**src/rtl/irq_request_controller_if.sv**
```systemverilog
// Signal bundle between the IRQ request front end and its surroundings.
// The master side drives the request lines and the acknowledge/EOI strobes.
// The slave side is the controller itself.
interface irq_request_controller_if #(
    parameter int NUM_IRQ = 8
);
    localparam int IDX_W = $clog2(NUM_IRQ);

    logic [NUM_IRQ-1:0] irq_lines;
    logic [NUM_IRQ-1:0] trig_mode;
    logic [NUM_IRQ-1:0] imr;
    logic               inta_pulse;
    logic               eoi;
    logic               rotate_en;
    logic               int_out;
    logic [NUM_IRQ-1:0] irr;
    logic [NUM_IRQ-1:0] isr;
    logic [IDX_W-1:0]   vector_idx;
    logic               vector_valid;
    logic               spurious;

    modport master (
        output irq_lines, trig_mode, imr, inta_pulse, eoi, rotate_en,
        input  int_out, irr, isr, vector_idx, vector_valid, spurious
    );

    modport slave (
        input  irq_lines, trig_mode, imr, inta_pulse, eoi, rotate_en,
        output int_out, irr, isr, vector_idx, vector_valid, spurious
    );
endinterface

```
**src/rtl/irq_request_controller.sv**
```systemverilog
// 8259-style interrupt request front end.
// Synchronises raw IRQ lines, captures them into the IRR (edge or level),
// resolves priority against IMR/ISR with fixed or rotating order, runs the
// two-pulse INTA sequence and services non-specific EOI.
module irq_request_controller #(
    parameter int NUM_IRQ     = 8,
    parameter int SYNC_STAGES = 2
) (
    input  logic                     clk,
    input  logic                     rst_n,
    irq_request_controller_if.slave  bus
);

    localparam int IDX_W = $clog2(NUM_IRQ);

    typedef enum logic {
        IDLE,
        WAIT2
    } state_t;

    // Synchroniser stages, one vector per stage
    logic [NUM_IRQ-1:0] sync_p [SYNC_STAGES];
    logic [NUM_IRQ-1:0] hist_q;
    logic [NUM_IRQ-1:0] synced;
    logic [NUM_IRQ-1:0] rise;

    logic [NUM_IRQ-1:0] irr_q, irr_d;
    logic [NUM_IRQ-1:0] isr_q, isr_d;
    logic [NUM_IRQ-1:0] cand;
    logic [NUM_IRQ-1:0] inta_set, inta_clr, eoi_clr;
    logic [IDX_W-1:0]   base_q, base_d;
    logic [IDX_W-1:0]   vidx_q, vidx_d;
    logic [IDX_W-1:0]   win_idx, top_idx;
    logic               win_vld, top_vld, nest_ok;
    logic               int_q, int_d;
    logic               vvld_q, vvld_d;
    logic               spur_q, spur_d;
    logic               spur_flag_q, spur_flag_d;
    state_t             state_q, state_d;

    // First set bit of vec walking b, b+1, ... modulo NUM_IRQ; MSB = found
    function automatic logic [IDX_W:0] pick_first(input logic [NUM_IRQ-1:0] vec,
                                                  input logic [IDX_W-1:0]   b);
        logic [IDX_W:0] res;
        int             idx;
        res = '0;
        for (int k = NUM_IRQ - 1; k >= 0; k--) begin
            idx = (int'(b) + k) % NUM_IRQ;
            if (vec[IDX_W'(idx)]) res = {1'b1, IDX_W'(idx)};
        end
        return res;
    endfunction

    // Position of idx in the current priority order (0 = highest)
    function automatic int rank(input logic [IDX_W-1:0] idx,
                                input logic [IDX_W-1:0] b);
        return (int'(idx) - int'(b) + NUM_IRQ) % NUM_IRQ;
    endfunction

    assign synced = sync_p[SYNC_STAGES-1];
    assign rise   = synced & ~hist_q;

    // Input synchroniser and edge-history flops
    always_ff @(posedge clk or negedge rst_n) begin
        if (!rst_n) begin
            for (int s = 0; s < SYNC_STAGES; s++) sync_p[s] <= '0;
            hist_q <= '0;
        end else begin
            sync_p[0] <= bus.irq_lines;
            for (int s = 1; s < SYNC_STAGES; s++) sync_p[s] <= sync_p[s-1];
            hist_q <= synced;
        end
    end

    // Priority resolution: winning request and highest in-service channel
    always_comb begin
        cand               = irr_q & ~bus.imr;
        {win_vld, win_idx} = pick_first(cand, base_q);
        {top_vld, top_idx} = pick_first(isr_q, base_q);
        nest_ok            = win_vld &&
                             (!top_vld || (rank(win_idx, base_q) < rank(top_idx, base_q)));
    end

    // INTA sequencer: next state, acknowledge effects and CPU request
    always_comb begin
        state_d     = state_q;
        vidx_d      = vidx_q;
        spur_flag_d = spur_flag_q;
        vvld_d      = 1'b0;
        spur_d      = 1'b0;
        int_d       = 1'b0;
        inta_set    = '0;
        inta_clr    = '0;
        case (state_q)
            IDLE: begin
                if (bus.inta_pulse) begin
                    if (win_vld) begin
                        vidx_d   = win_idx;
                        inta_set = NUM_IRQ'(1) << win_idx;
                        // level channels keep following the line
                        inta_clr = inta_set & ~bus.trig_mode;
                    end else begin
                        vidx_d      = IDX_W'(NUM_IRQ - 1);
                        spur_flag_d = 1'b1;
                    end
                    state_d = WAIT2;
                end else begin
                    int_d = nest_ok;
                end
            end
            WAIT2: begin
                if (bus.inta_pulse) begin
                    vvld_d      = 1'b1;
                    spur_d      = spur_flag_q;
                    spur_flag_d = 1'b0;
                    state_d     = IDLE;
                end
            end
            default: state_d = IDLE;
        endcase
    end

    // EOI on the pre-update ISR, then INTA set; request capture with set winning
    always_comb begin
        eoi_clr = '0;
        base_d  = base_q;
        if (bus.eoi && top_vld) begin
            eoi_clr = NUM_IRQ'(1) << top_idx;
            if (bus.rotate_en) base_d = IDX_W'((int'(top_idx) + 1) % NUM_IRQ);
        end
        isr_d = (isr_q & ~eoi_clr) | inta_set;
        irr_d = (bus.trig_mode & synced) |
                (~bus.trig_mode & ((irr_q & ~inta_clr) | rise));
    end

    // Controller state registers
    always_ff @(posedge clk or negedge rst_n) begin
        if (!rst_n) begin
            state_q     <= IDLE;
            irr_q       <= '0;
            isr_q       <= '0;
            base_q      <= '0;
            vidx_q      <= '0;
            int_q       <= 1'b0;
            vvld_q      <= 1'b0;
            spur_q      <= 1'b0;
            spur_flag_q <= 1'b0;
        end else begin
            state_q     <= state_d;
            irr_q       <= irr_d;
            isr_q       <= isr_d;
            base_q      <= base_d;
            vidx_q      <= vidx_d;
            int_q       <= int_d;
            vvld_q      <= vvld_d;
            spur_q      <= spur_d;
            spur_flag_q <= spur_flag_d;
        end
    end

    assign bus.int_out      = int_q;
    assign bus.irr          = irr_q;
    assign bus.isr          = isr_q;
    assign bus.vector_idx   = vidx_q;
    assign bus.vector_valid = vvld_q;
    assign bus.spurious     = spur_q;

endmodule

```
**src/flat_wrapper.sv**
```systemverilog
// flat-port wrapper written by rule: the top's interface ports become plain ports
module irq_request_controller_flat 
#(
    parameter int NUM_IRQ     = 8,
    parameter int SYNC_STAGES = 2
)
  (clk, rst_n, bus_irq_lines, bus_trig_mode, bus_imr, bus_inta_pulse, bus_eoi, bus_rotate_en, bus_int_out, bus_irr, bus_isr, bus_vector_idx, bus_vector_valid, bus_spurious);
  irq_request_controller_if #(.NUM_IRQ(NUM_IRQ)) bus_i ();
  input  logic clk;
  input  logic rst_n;
  input wire logic [$bits(bus_i.irq_lines)-1:0] bus_irq_lines;
  input wire logic [$bits(bus_i.trig_mode)-1:0] bus_trig_mode;
  input wire logic [$bits(bus_i.imr)-1:0] bus_imr;
  input wire logic [$bits(bus_i.inta_pulse)-1:0] bus_inta_pulse;
  input wire logic [$bits(bus_i.eoi)-1:0] bus_eoi;
  input wire logic [$bits(bus_i.rotate_en)-1:0] bus_rotate_en;
  output wire logic [$bits(bus_i.int_out)-1:0] bus_int_out;
  output wire logic [$bits(bus_i.irr)-1:0] bus_irr;
  output wire logic [$bits(bus_i.isr)-1:0] bus_isr;
  output wire logic [$bits(bus_i.vector_idx)-1:0] bus_vector_idx;
  output wire logic [$bits(bus_i.vector_valid)-1:0] bus_vector_valid;
  output wire logic [$bits(bus_i.spurious)-1:0] bus_spurious;
  assign bus_i.irq_lines = bus_irq_lines;
  assign bus_i.trig_mode = bus_trig_mode;
  assign bus_i.imr = bus_imr;
  assign bus_i.inta_pulse = bus_inta_pulse;
  assign bus_i.eoi = bus_eoi;
  assign bus_i.rotate_en = bus_rotate_en;
  assign bus_int_out = bus_i.int_out;
  assign bus_irr = bus_i.irr;
  assign bus_isr = bus_i.isr;
  assign bus_vector_idx = bus_i.vector_idx;
  assign bus_vector_valid = bus_i.vector_valid;
  assign bus_spurious = bus_i.spurious;
  irq_request_controller #(.NUM_IRQ(NUM_IRQ), .SYNC_STAGES(SYNC_STAGES)) u_core (.clk(clk), .rst_n(rst_n), .bus(bus_i));
endmodule
```
**config.mk**
```make
export PLATFORM = ihp-sg13g2
export DESIGN_NAME = irq_request_controller_flat
export DESIGN_NICKNAME = d
export VERILOG_FILES = /design/src/rtl/irq_request_controller_if.sv /design/src/rtl/irq_request_controller.sv /design/src/flat_wrapper.sv
export SDC_FILE = /design/constraint.sdc
export NUM_CORES = 1
export LEC_CHECK = 0
export BUFFER_PORTS_ARGS = -buffer_cell sg13g2_buf_2
export CAP_MARGIN = 10
export CORE_AREA = 30 30 155 158
export CTS_CLUSTER_SIZE = 4
export DETAILED_ROUTE_END_ITERATION = 8
export DIE_AREA = 0 0 185 188
export PLACE_DENSITY = 0.72
export SLEW_MARGIN = 25
export SYNTH_ARGS = -nofsm -noshare
export SYNTH_HDL_FRONTEND = slang
export SYNTH_SLANG_ARGS = --single-unit
```
**constraint.sdc**
```tcl
create_clock -name clk -period 1.9 [get_ports clk]
set_clock_uncertainty 0.2 [all_clocks]
set_input_delay 0.285 -clock clk [delete_from_list [all_inputs] [get_ports clk]]
set_output_delay 0.285 -clock clk [all_outputs]
set_load 0.05 [all_outputs]
```
==> impl_results.md, run 1 <==
- Status: finished with violations
- Failing checks: hold timing, setup timing
- Final worst-path cycle share: 124%
- N_diodes: 0
- Area Growth Syn to Fin: 38.0%
- Worst Path Required: ~1800 ps
- Synth warn: 1
- Horiz. Die Dim: ~190 µm
- Post-DP Area: about 0.0096 mm²
- Post-synthesis net count: 541
- Pin count of the biggest net entering global routing: 9
- CP Launch Point: u_core.base_q[1]$_DFFE_PN0P_
- Commonest non-fill, non-tap cell in the layout: buf_1
- Row Count: 33
- Crit path arrival time: between 2000 and 2500 ps
- IO buf count: 50
- RSZ-0062 raised after global routing: yes
- Worst hold path type: register to register
- Worst slew pin tran: 261 ps
- Vias: 5209
- Mapped Cells: 512
- Hold Violations, Final: 2
- DR WL/cell: 26.4 µm
- Max Fanout on Critical Path: 8
- Design Area, Final: 0.0106 mm²
- Die Ht: 188 µm
- Fill count: 747
- Final worst slack: -450 ps
- Congestion Overflow GR: 0
- Well tap count: 0
- ANT nets after route: 0
- Synthesized area: 0.00769 mm²
- Initial antenna violation count: 0
- Final setup violation count: 23
- Netlist cell types: 35
- CP Capture Type: register
- Final net count: ~850
- Area of the multi-input gates: 0.00469 mm²
- Min-Delay Path Depth: 0
- Initial Util: 49.6%
- Worst hold margin: -2.60 ps
- Vias per Instance: 6.33
- CTS tree: built
- Max-slew violation count: 0
- DR iter-0 viols: around 400
- DRT Wirelength: 21700 µm
- Setup Crit Path Kind: register to register
- Crit path launch type: register
- Fraction of layout cells with a size suffix above 1: 23.8%
- Register area share after synthesis: 32.5%
- Register area: 0.00253 mm²
- F_max: 426 MHz
- Global-route wire length before repair: 32200 µm
- CTS Buf Count: 9
- Max-fanout violation count: 0
- Max-Cap Viols: 0
- Clk buf depth: 2
- Root buffer cell: buf_4
- Register-to-register path setup slack: -450 ps
- Reg-to-reg startpoint: u_core.base_q[1]$_DFFE_PN0P_
- Yosys reg bits: 51
- CORE AREA: 0.0155 mm²
- DRT Pass-1 Iters: 6
- Syn_area_per_cell: between 15 and 20 µm²
- Most frequent cells in the layout: buf_1, buf_2, o21ai_1
- Final worst path period need: 2350 ps
- Clock slew at reported path FFs: 50 ps
- GR Util All Layers: 7.86%
- Post-route DRC: 0
- Critical R2R Capture: u_core.bus.isr[2]$_DFF_PN0_
- Worst skew pair latency: 230 ps
- Dpl hpwl: 16900 µm
- Routability cong.: between 0.5 and 0.6
- I/O pins: a little over 50
- Setup TNS: -7940 ps
- Relative slew slack: 89.6%
- Clock tree sinks: 51
- H-tree levels: 3
- FF-to-FF path depth: 14
- Die area: 0.0348 mm²
- Vias in the first global route: 4775
- CP endpoint: u_core.bus.isr[2]$_DFF_PN0_
cells in the mapped netlist:
| cell type | instances | area, µm² |
|---|---|---|
| buf_4 | 5 | 72.6 |
| nand2b_2 | 2 | 29.0 |
| o21ai_1 | 62 | 562 |
| nand2b_1 | 35 | 318 |
| nand2_1 | 37 | 269 |
| mux2_1 | 32 | 581 |
| or3_1 | 2 | 25.4 |
| dfrbpq_1 | 51 | 2500 |
| inv_4 | 3 | 32.7 |
| nand3_1 | 18 | 163 |
| a21oi_1 | 28 | 254 |
| nor2_2 | 1 | 10.9 |
| xnor2_1 | 4 | 58.1 |
| and3_1 | 2 | 25.4 |
| a22oi_1 | 4 | 43.4 |
| mux4_1 | 18 | 686 |
| or2_1 | 6 | 54.4 |
| mux2_2 | 2 | 39.9 |
| nor4_1 | 7 | 76.2 |
| a221oi_1 | 15 | 218 |
| and2_1 | 14 | 127 |
| buf_8 | 4 | 94.3 |
| nor2_1 | 41 | 298 |
| a21o_1 | 9 | 114 |
| inv_1 | 24 | 131 |
| nor2b_1 | 17 | 154 |
| buf_1 | 15 | 109 |
| buf_16 | 3 | 136 |
| buf_2 | 13 | 118 |
| nor2b_2 | 1 | 12.7 |
| nand3b_1 | 5 | 63.5 |
| nand2_2 | 2 | 21.8 |
| nor3_1 | 24 | 218 |
| xor2_1 | 2 | 29.0 |
| nand4_1 | 4 | 43.5 |
worst min-delay path by stage:
stage	startpoint	to	slack, ps
finish	u_core.sync_p[15]$_DFF_PN0_	u_core.synced[7]$_DFF_PN0_	-3
global route	u_core.sync_p[8]$_DFF_PN0_	u_core.synced[0]$_DFF_PN0_	2
CTS	u_core.sync_p[9]$_DFF_PN0_	u_core.synced[1]$_DFF_PN0_	0.1
detailed placement	u_core.sync_p[9]$_DFF_PN0_	u_core.synced[1]$_DFF_PN0_	-10
global placement	u_core.sync_p[15]$_DFF_PN0_	u_core.synced[7]$_DFF_PN0_	-10
floorplan	u_core.sync_p[8]$_DFF_PN0_	u_core.synced[0]$_DFF_PN0_	-20
per-layer routing:
metal   part of all wire (%)  GRT usage (%)  wire length, µm  vias up
Metal3                    40           11.5             8680      297
Metal5                  0.19              0               41        -
Metal2                    52           20.4            11400     2423
Metal4                   7.6          0.435             1650        4
Metal1                     -              -                -     2485
layout make-up:
class | count | area share [%]
Sequential cell | 51 | 23.9
Clock buffer | 11 | 1.37
Timing Repair Buffer | 335 | 28.6
Multi-Input combinational cell | 394 | 44.2
Inverter | 27 | 1.71
Clock inverter | 5 | 0.257
state kept, by name (all words and copies together), names as in the netlist:
| register | cells |
|---|---|
| u_core.base_q | 3 |
| u_core.sync_p | 8 |
| u_core.hist_q | 8 |
| u_core.bus.isr | 8 |
| u_core.bus.vector_valid | 1 |
| u_core.bus.vector_idx | 3 |
| u_core.spur_flag_q | 1 |
| u_core.bus.spurious | 1 |
| u_core.bus.int_out | 1 |
| u_core.state_q | 1 |
| u_core.synced | 8 |
| u_core.bus.irr | 8 |
metrics by stage:
step | std cells | setup slack [ps] | hold WS (ps) | utilization [%]
global route | 823 | -610 | 2.22 | 68.4
detailed placement | 751 | -431 | -14.6 | 61.9
global placement | 751 | -368 | -14.8 | 61.9
CTS | 794 | -427 | 0.137 | 65.7
finish | 823 | -450 | -2.60 | 68.4
floorplan | 512 | -170 | -16.4 | -
worst max-delay path, stage by stage, from the launching register on:
cell and delay (ps):
dfrbpq_2 290, buf_1 120, mux2_1 170, mux4_1 230, or2_1 110, a21oi_2 40
a221oi_1 230, nand2_2 130, buf_4 110, buf_8 80, and2_2 100, buf_1 70
nand2b_1 110, o21ai_1 170, nand2b_1 80
kinds of logic after synthesis:
group,Yosys count,synth area share (%)
XOR/XNOR,6,1.13
flip-flops,51,32.5
multiplexers,52,17.0
AO/OA/AOI/OAI,118,15.5
buffers and inverters,67,9.02
AND/OR/NAND/NOR,218,24.8
timing repair:
| action | in CTS | in global routing |
|---|---|---|
| gates cloned | 0 | 0 |
| setup endpoints to repair | 24 | 24 |
| resized for setup | 24 | 46 |
| hold buffers | 8 | 0 |
| setup buffers | 19 | 31 |
| endpoints found under the hold margin | 8 | 0 |
| pin swaps | 8 | 46 |
Power of run 1 is not shown: default switching activity piles up to over one toggle a cycle in this logic, so the estimate is an artifact.
==> run 2: changes to the inputs <==
- PLACE_DENSITY: 0.72 -> 0.8
- clock period: 1.9 -> 2.9 ns (I/O delays scaled with it)
==> run 2 against run 1 <==
Net effect: the flow now finishes without violations; register-to-register slack gained 710 ps; sequential share of layout area grew 6.6 points; maximum frequency shrank 11%; die area is the same; worst hold slack gained 3.1 ps; critical path type unchanged; highest routed layer unchanged.
==> impl_results.md, run 2 (synthesis results as in run 1) <==
- Status: completed
- CP max-delay cell: mux4_1
- Final net count: 619
- Wl on Metal2: slightly below 9000 µm
- Row Count: 33
- Max stage delay on crit path: approximately 300 ps
- Largest delay contributor family on the critical path: compound AO/OA/AOI/OAI gates
- DR WL/cell: roughly 29 µm
- Hold Violations, Final: 0
- DR iter-0 viols: about 360
- Area Growth Syn to Fin: 6.54%
- WL Metal3: roughly 7000 µm
- Clock tree sinks: 51
- Vias in the first global route: 4098
- Setup Crit Path Kind: register to register
- Initial Util: around 50%
- Worst skew pair latency: 230 ps
- Initial antenna violation count: 0
- RSZ-0062 raised after global routing: no
- Most frequent cells in the layout: o21ai_1, buf_2, buf_1
- Well tap count: 0
- CTS tree: built
- Routability cong.: 0.559
- Die area: 0.0348 mm²
- Register-to-register path setup slack: 260 ps
- Fill count: a little under 900
- Critical R2R Capture: u_core.bus.int_out$_DFF_PN0_
- Relative slew slack: between 80% and 90%
- Vias per Instance: 6.97
- Final worst-path cycle share: 91.1%
- Worst hold path type: register to register
- Design Area, Final: 0.00819 mm²
- Global-route wire length before repair: 27100 µm
- IO buf count: 50
- Die Ht: between 150 and 200 µm
- Area of the multi-input gates: 0.00449 mm²
- Top routing layer used: Metal5
- Core Util, Final: 52.8%
- Buf+Inv Stages, Crit Path: 2
- Hold buffer count at cts: 0
- Hold Path End: u_core.synced[1]$_DFF_PN0_
- Root buffer cell: buf_4
- Worst Path Required: 2810 ps
- CP Launch Point: u_core.base_q[1]$_DFFE_PN0P_
- DRT Wirelength: 17300 µm
- Final setup violation count: 0
- Worst slew pin tran: 311 ps
- I/O pins: 51
- Crit path launch type: register
- GR Util All Layers: 6.62%
- Crit-path cells: buf_1 > buf_2 > mux4_1 > a221oi_1 > nor2_1 > a221oi_1 > o21ai_1 > nor4_1 > a221oi_1 > xor2_1 > a221oi_1 > nor4_1
- Setup TNS: 0 ps
- Post-CTS Resized: 0
- H-tree levels: 3
- DRT Pass-1 Iters: 4
- FF-to-FF path depth: 12
- Commonest non-fill, non-tap cell in the layout: o21ai_1
- CTS Buf Count: 9
- Register area: 0.00250 mm²
- ANT nets after route: 0
- Post-DP Area: approximately 0.0080 mm²
- Dpl hpwl: 14300 µm
- Most frequent CP cell: a221oi_1
- Pin count of the biggest net entering global routing: 9
- Final worst path period need: 2640 ps
- Fraction of layout cells with a size suffix above 1: 12.5%
- Max-Cap Viols: 0
- CORE AREA: 0.0155 mm²
- Reg-to-reg startpoint: u_core.base_q[1]$_DFFE_PN0P_
- F_max: 378 MHz
- Crit path arrival time: 2550 ps
- Horiz. Die Dim: roughly 190 µm
- Clock slew at reported path FFs: 50 ps
- N_diodes: 0
- Min-Delay Path Depth: 0
- Metal4 WL: 1370 µm
- Post-route DRC: 0
- Congestion Overflow GR: 0
- Vias: 4135
- Max-slew violation count: 0
- Max-fanout violation count: 0
- Max Fanout on Critical Path: 8
- Clk buf depth: 2
- CP Capture Type: register
- Number of setup buffers added after CTS: 0
- Worst hold margin: 0.534 ps
- Worst hold start: u_core.sync_p[9]$_DFF_PN0_
run 2: cell count changes in the layout (fill, tap and decap cells not counted), moves of 17 or more:
cell      before  now
dfrbpq_1      32   51
buf_1        214   53
buf_8         17    0
dfrbpq_2      19    0
buf_2         90   54
run 2: worst max path at each step:
| stage | to | slack [ps] | depth (start not counted) |
|---|---|---|---|
| after floorplan | u_core.bus.int_out$_DFF_PN0_ | 670 | 12 |
| after global placement | u_core.bus.int_out$_DFF_PN0_ | 340 | 13 |
| after detailed placement | u_core.bus.int_out$_DFF_PN0_ | 270 | 13 |
| after CTS | u_core.bus.int_out$_DFF_PN0_ | 260 | 13 |
| after global routing | u_core.bus.int_out$_DFF_PN0_ | 40 | 13 |
| final | u_core.bus.int_out$_DFF_PN0_ | 260 | 12 |
run 2: per-stage QoR:
step	instances	setup WS [ps]
3_3_place_gp	579	342
5_1_grt	593	41.3
2_1_floorplan	512	673
6_report	593	257
4_1_cts	593	255
3_5_place_dp	579	266
run 2: metal layers:
metal | vias to the layer above | GRT usage [%]
Metal1 | 2020 | -
Metal4 | 6 | 0.485
Metal5 | - | 0
Metal3 | 220 | 9.65
Metal2 | 1889 | 17.1
run 2: final cells by class:
class                      count  share of cell area, %
clock buffer                   9                   1.60
clock inverter                 5                  0.332
sequential                    51                   30.5
timing repair buffer         107                   10.7
multi-input combinational    394                   54.9
inverter                      27                   1.99
Power of run 2 is left out for the same reason.
==> run 3: changes to the inputs <==
- ABC_AREA: default -> 1
- CORE_AREA: 30 30 155 158 -> 30 30 140 143
- DIE_AREA: 0 0 185 188 -> 0 0 170 173
- PLACE_DENSITY: 0.8 -> 0.82
==> run 3 against run 2 <==
Net effect: via count down 22%; critical path type unchanged; the run now ends with hold timing unresolved; global-route usage down 0.88 points; critical path depth up 2; non-clock buffer count down 32; utilization up 1.7 points; synthesized cell count down 12%; routed wire length down 28%; highest routed layer is now Metal4; sequential cell count unchanged; synthesized area down 23%.
==> impl_results.md, run 3 <==
- Status: finished with violations
- Failing checks: hold timing
- Synthesized area: 0.00590 mm²
- Die area: ~0.03 mm²
- Vias in the first global route: 3051
- Main synth FF type: dfrbpq_1
- Mapped Cells: 451
- Clock tree sinks: approximately 50
- Routability cong.: 0.503
- Clk buf depth: 2
- Crit path arrival time: around 2500 ps
- Final net count: 555
- Commonest non-fill, non-tap cell in the layout: nand2_1
- Synth top area cells: dfrbpq_1, nand2_1, nand3_1
- Reg-to-reg startpoint: u_core.base_q[0]$_DFFE_PN0P_
- CP Launch Point: u_core.base_q[0]$_DFFE_PN0P_
- ANT nets after route: 0
- Worst hold margin: -1.05 ps
- Pin count of the biggest net entering global routing: 9
- Max stage delay on crit path: 290 ps
- CP max-delay cell: o21ai_1
- Crit path launch type: register
- Initial antenna violation count: 0
- Global-route wire length before repair: 19700 µm
- Cell with the most instances after synthesis: nand2_1
- Register area share after synthesis: a little over two fifths
- Post-synthesis net count: between 400 and 500
- H-tree levels: 3
- Final setup violation count: 0
- DRT Pass-1 Iters: 4
- Post-synth top area share: 42.4%
- Critical R2R Capture: u_core.bus.irr[7]$_DFF_PN0_
- Well tap count: 0
- Worst hold path type: register to register
- Hold Path End: u_core.synced[5]$_DFF_PN0_
- Fill count: 698
- Vias per Instance: about 6
- Worst slew pin tran: around 320 ps
- F_max: 392 MHz
- Syn_area_per_cell: 13.1 µm²
- CTS tree: built
- Area Growth Syn to Fin: 10.9%
- N_diodes: 0
- Congestion Overflow GR: 0
- FF-to-FF path depth: 14
- Clock slew at reported path FFs: 50 ps
- Post-DP Area: 0.00632 mm²
- Die Ht: 173 µm
- Root buffer cell: buf_4
- Synth top cells by count: nand2_1, inv_1, nand3_1, dfrbpq_1, nor2_1
- Netlist cell types: 29
- Row Count: 29
- DRT Wirelength: 12500 µm
- CP Capture Type: register
- Worst hold start: u_core.sync_p[13]$_DFF_PN0_
- Max-fanout violation count: 0
- Crit-path cells: buf_1 > nand2_1 > xnor2_1 > inv_2 > nand3_1 > nand2_2 > o21ai_1 > a21oi_1 > o21ai_1 > o21ai_1 > nor2_1 > nand2_1 > nand3b_1 > nand2_1
- Synth warn: 1
- DR iter-0 viols: about 240
- Max Fanout on Critical Path: 8
- Initial Util: approximately half
- Dpl hpwl: 10400 µm
- GR Util All Layers: under 10%
- CTS Buf Count: 9
- Setup Crit Path Kind: register to register
- Most frequent cells in the layout: nand2_1, inv_1, nand3_1
- Vias: 3243
- RSZ-0062 raised after global routing: no
- Fraction of layout cells with a size suffix above 1: 13.8%
- Final worst path period need: 2550 ps
- Hold Violations, Final: 2
- Horiz. Die Dim: between 150 and 200 µm
- Post-route DRC: 0
- Relative slew slack: 87.2%
- Final worst-path cycle share: about nine tenths
- Design Area, Final: 0.00654 mm²
- Max-slew violation count: 0
- Worst skew pair latency: between 200 and 250 ps
- Setup TNS: 0 ps
- Post-CTS Resized: 0
- Max-Cap Viols: 0
- Yosys reg bits: 51
- IO buf count: 50
- Min-Delay Path Depth: 0
- Register-to-register path setup slack: 350 ps
- CORE AREA: 0.0120 mm²
- I/O pins: roughly 50
- Worst Path Required: 2820 ps
- DR WL/cell: around 24 µm
- Leading area contributor after synthesis: dfrbpq_1
==> run 3: layout make-up <==
class	instances	area, µm²	area share (%)
sequential	51	2500	38.2
clock inverter	5	27.2	0.416
multi-input combinational	332	2890	44.2
timing repair buffer	75	671	10.3
clock buffer	9	131	2.00
inverter	57	319	4.88
==> run 3: cells by family after synthesis <==
logic type                after synthesis  share of synthesized area, %
DFF                                    51                          42.4
xor gates and xnor gates                9                          2.21
buffers and inverters                  68                          8.58
and+or+nand+nor                       257                          36.4
AOI/OAI and AO/OA                      66                          10.5
==> run 3: worst max path at each step <==
stage,to,slack [ps]
5_1_grt,u_core.bus.irr[7]$_DFF_PN0_,100
2_1_floorplan,u_core.bus.int_out$_DFF_PN0_,970
3_3_place_gp,u_core.bus.irr[7]$_DFF_PN0_,450
3_5_place_dp,u_core.bus.irr[7]$_DFF_PN0_,400
4_1_cts,u_core.bus.irr[7]$_DFF_PN0_,380
6_report,u_core.bus.irr[7]$_DFF_PN0_,350
==> run 3: routing by layer <==
layer   GRT usage (%)  up-vias  routed length [µm]
Metal2           15.3     1449                6830
Metal5              0        -                   0
Metal1              -     1653                   -
Metal4              0        0                 610
Metal3           8.35      141                5080
==> run 3: per-stage QoR <==
step	std cells	hold WS [ps]	utilization (%)	worst slack, ps
2_1_floorplan	451	-16.4	-	972
3_3_place_gp	511	-16.3	52.7	446
3_5_place_dp	511	-15.8	52.7	396
4_1_cts	529	1.19	54.5	383
5_1_grt	529	4.01	54.5	104
6_report	529	-1.05	54.5	346
==> run 3: what timing repair did <==
action / in CTS / in global routing
endpoints found under the hold margin: 4 / 0
setup buffers: 0 / 0
hold buffers: 4 / 0
setup endpoints to repair: 0 / 0
==> run 3: critical path: cells and delay by family (launching register included) <==
family	cells	cell delay, ps
AOI/OAI and AO/OA	4	730
and+or+nand+nor	7	690
xor gates and xnor gates	1	250
buffers and inverters	2	290
DFF	1	280
Power of run 3 is left out for the same reason.
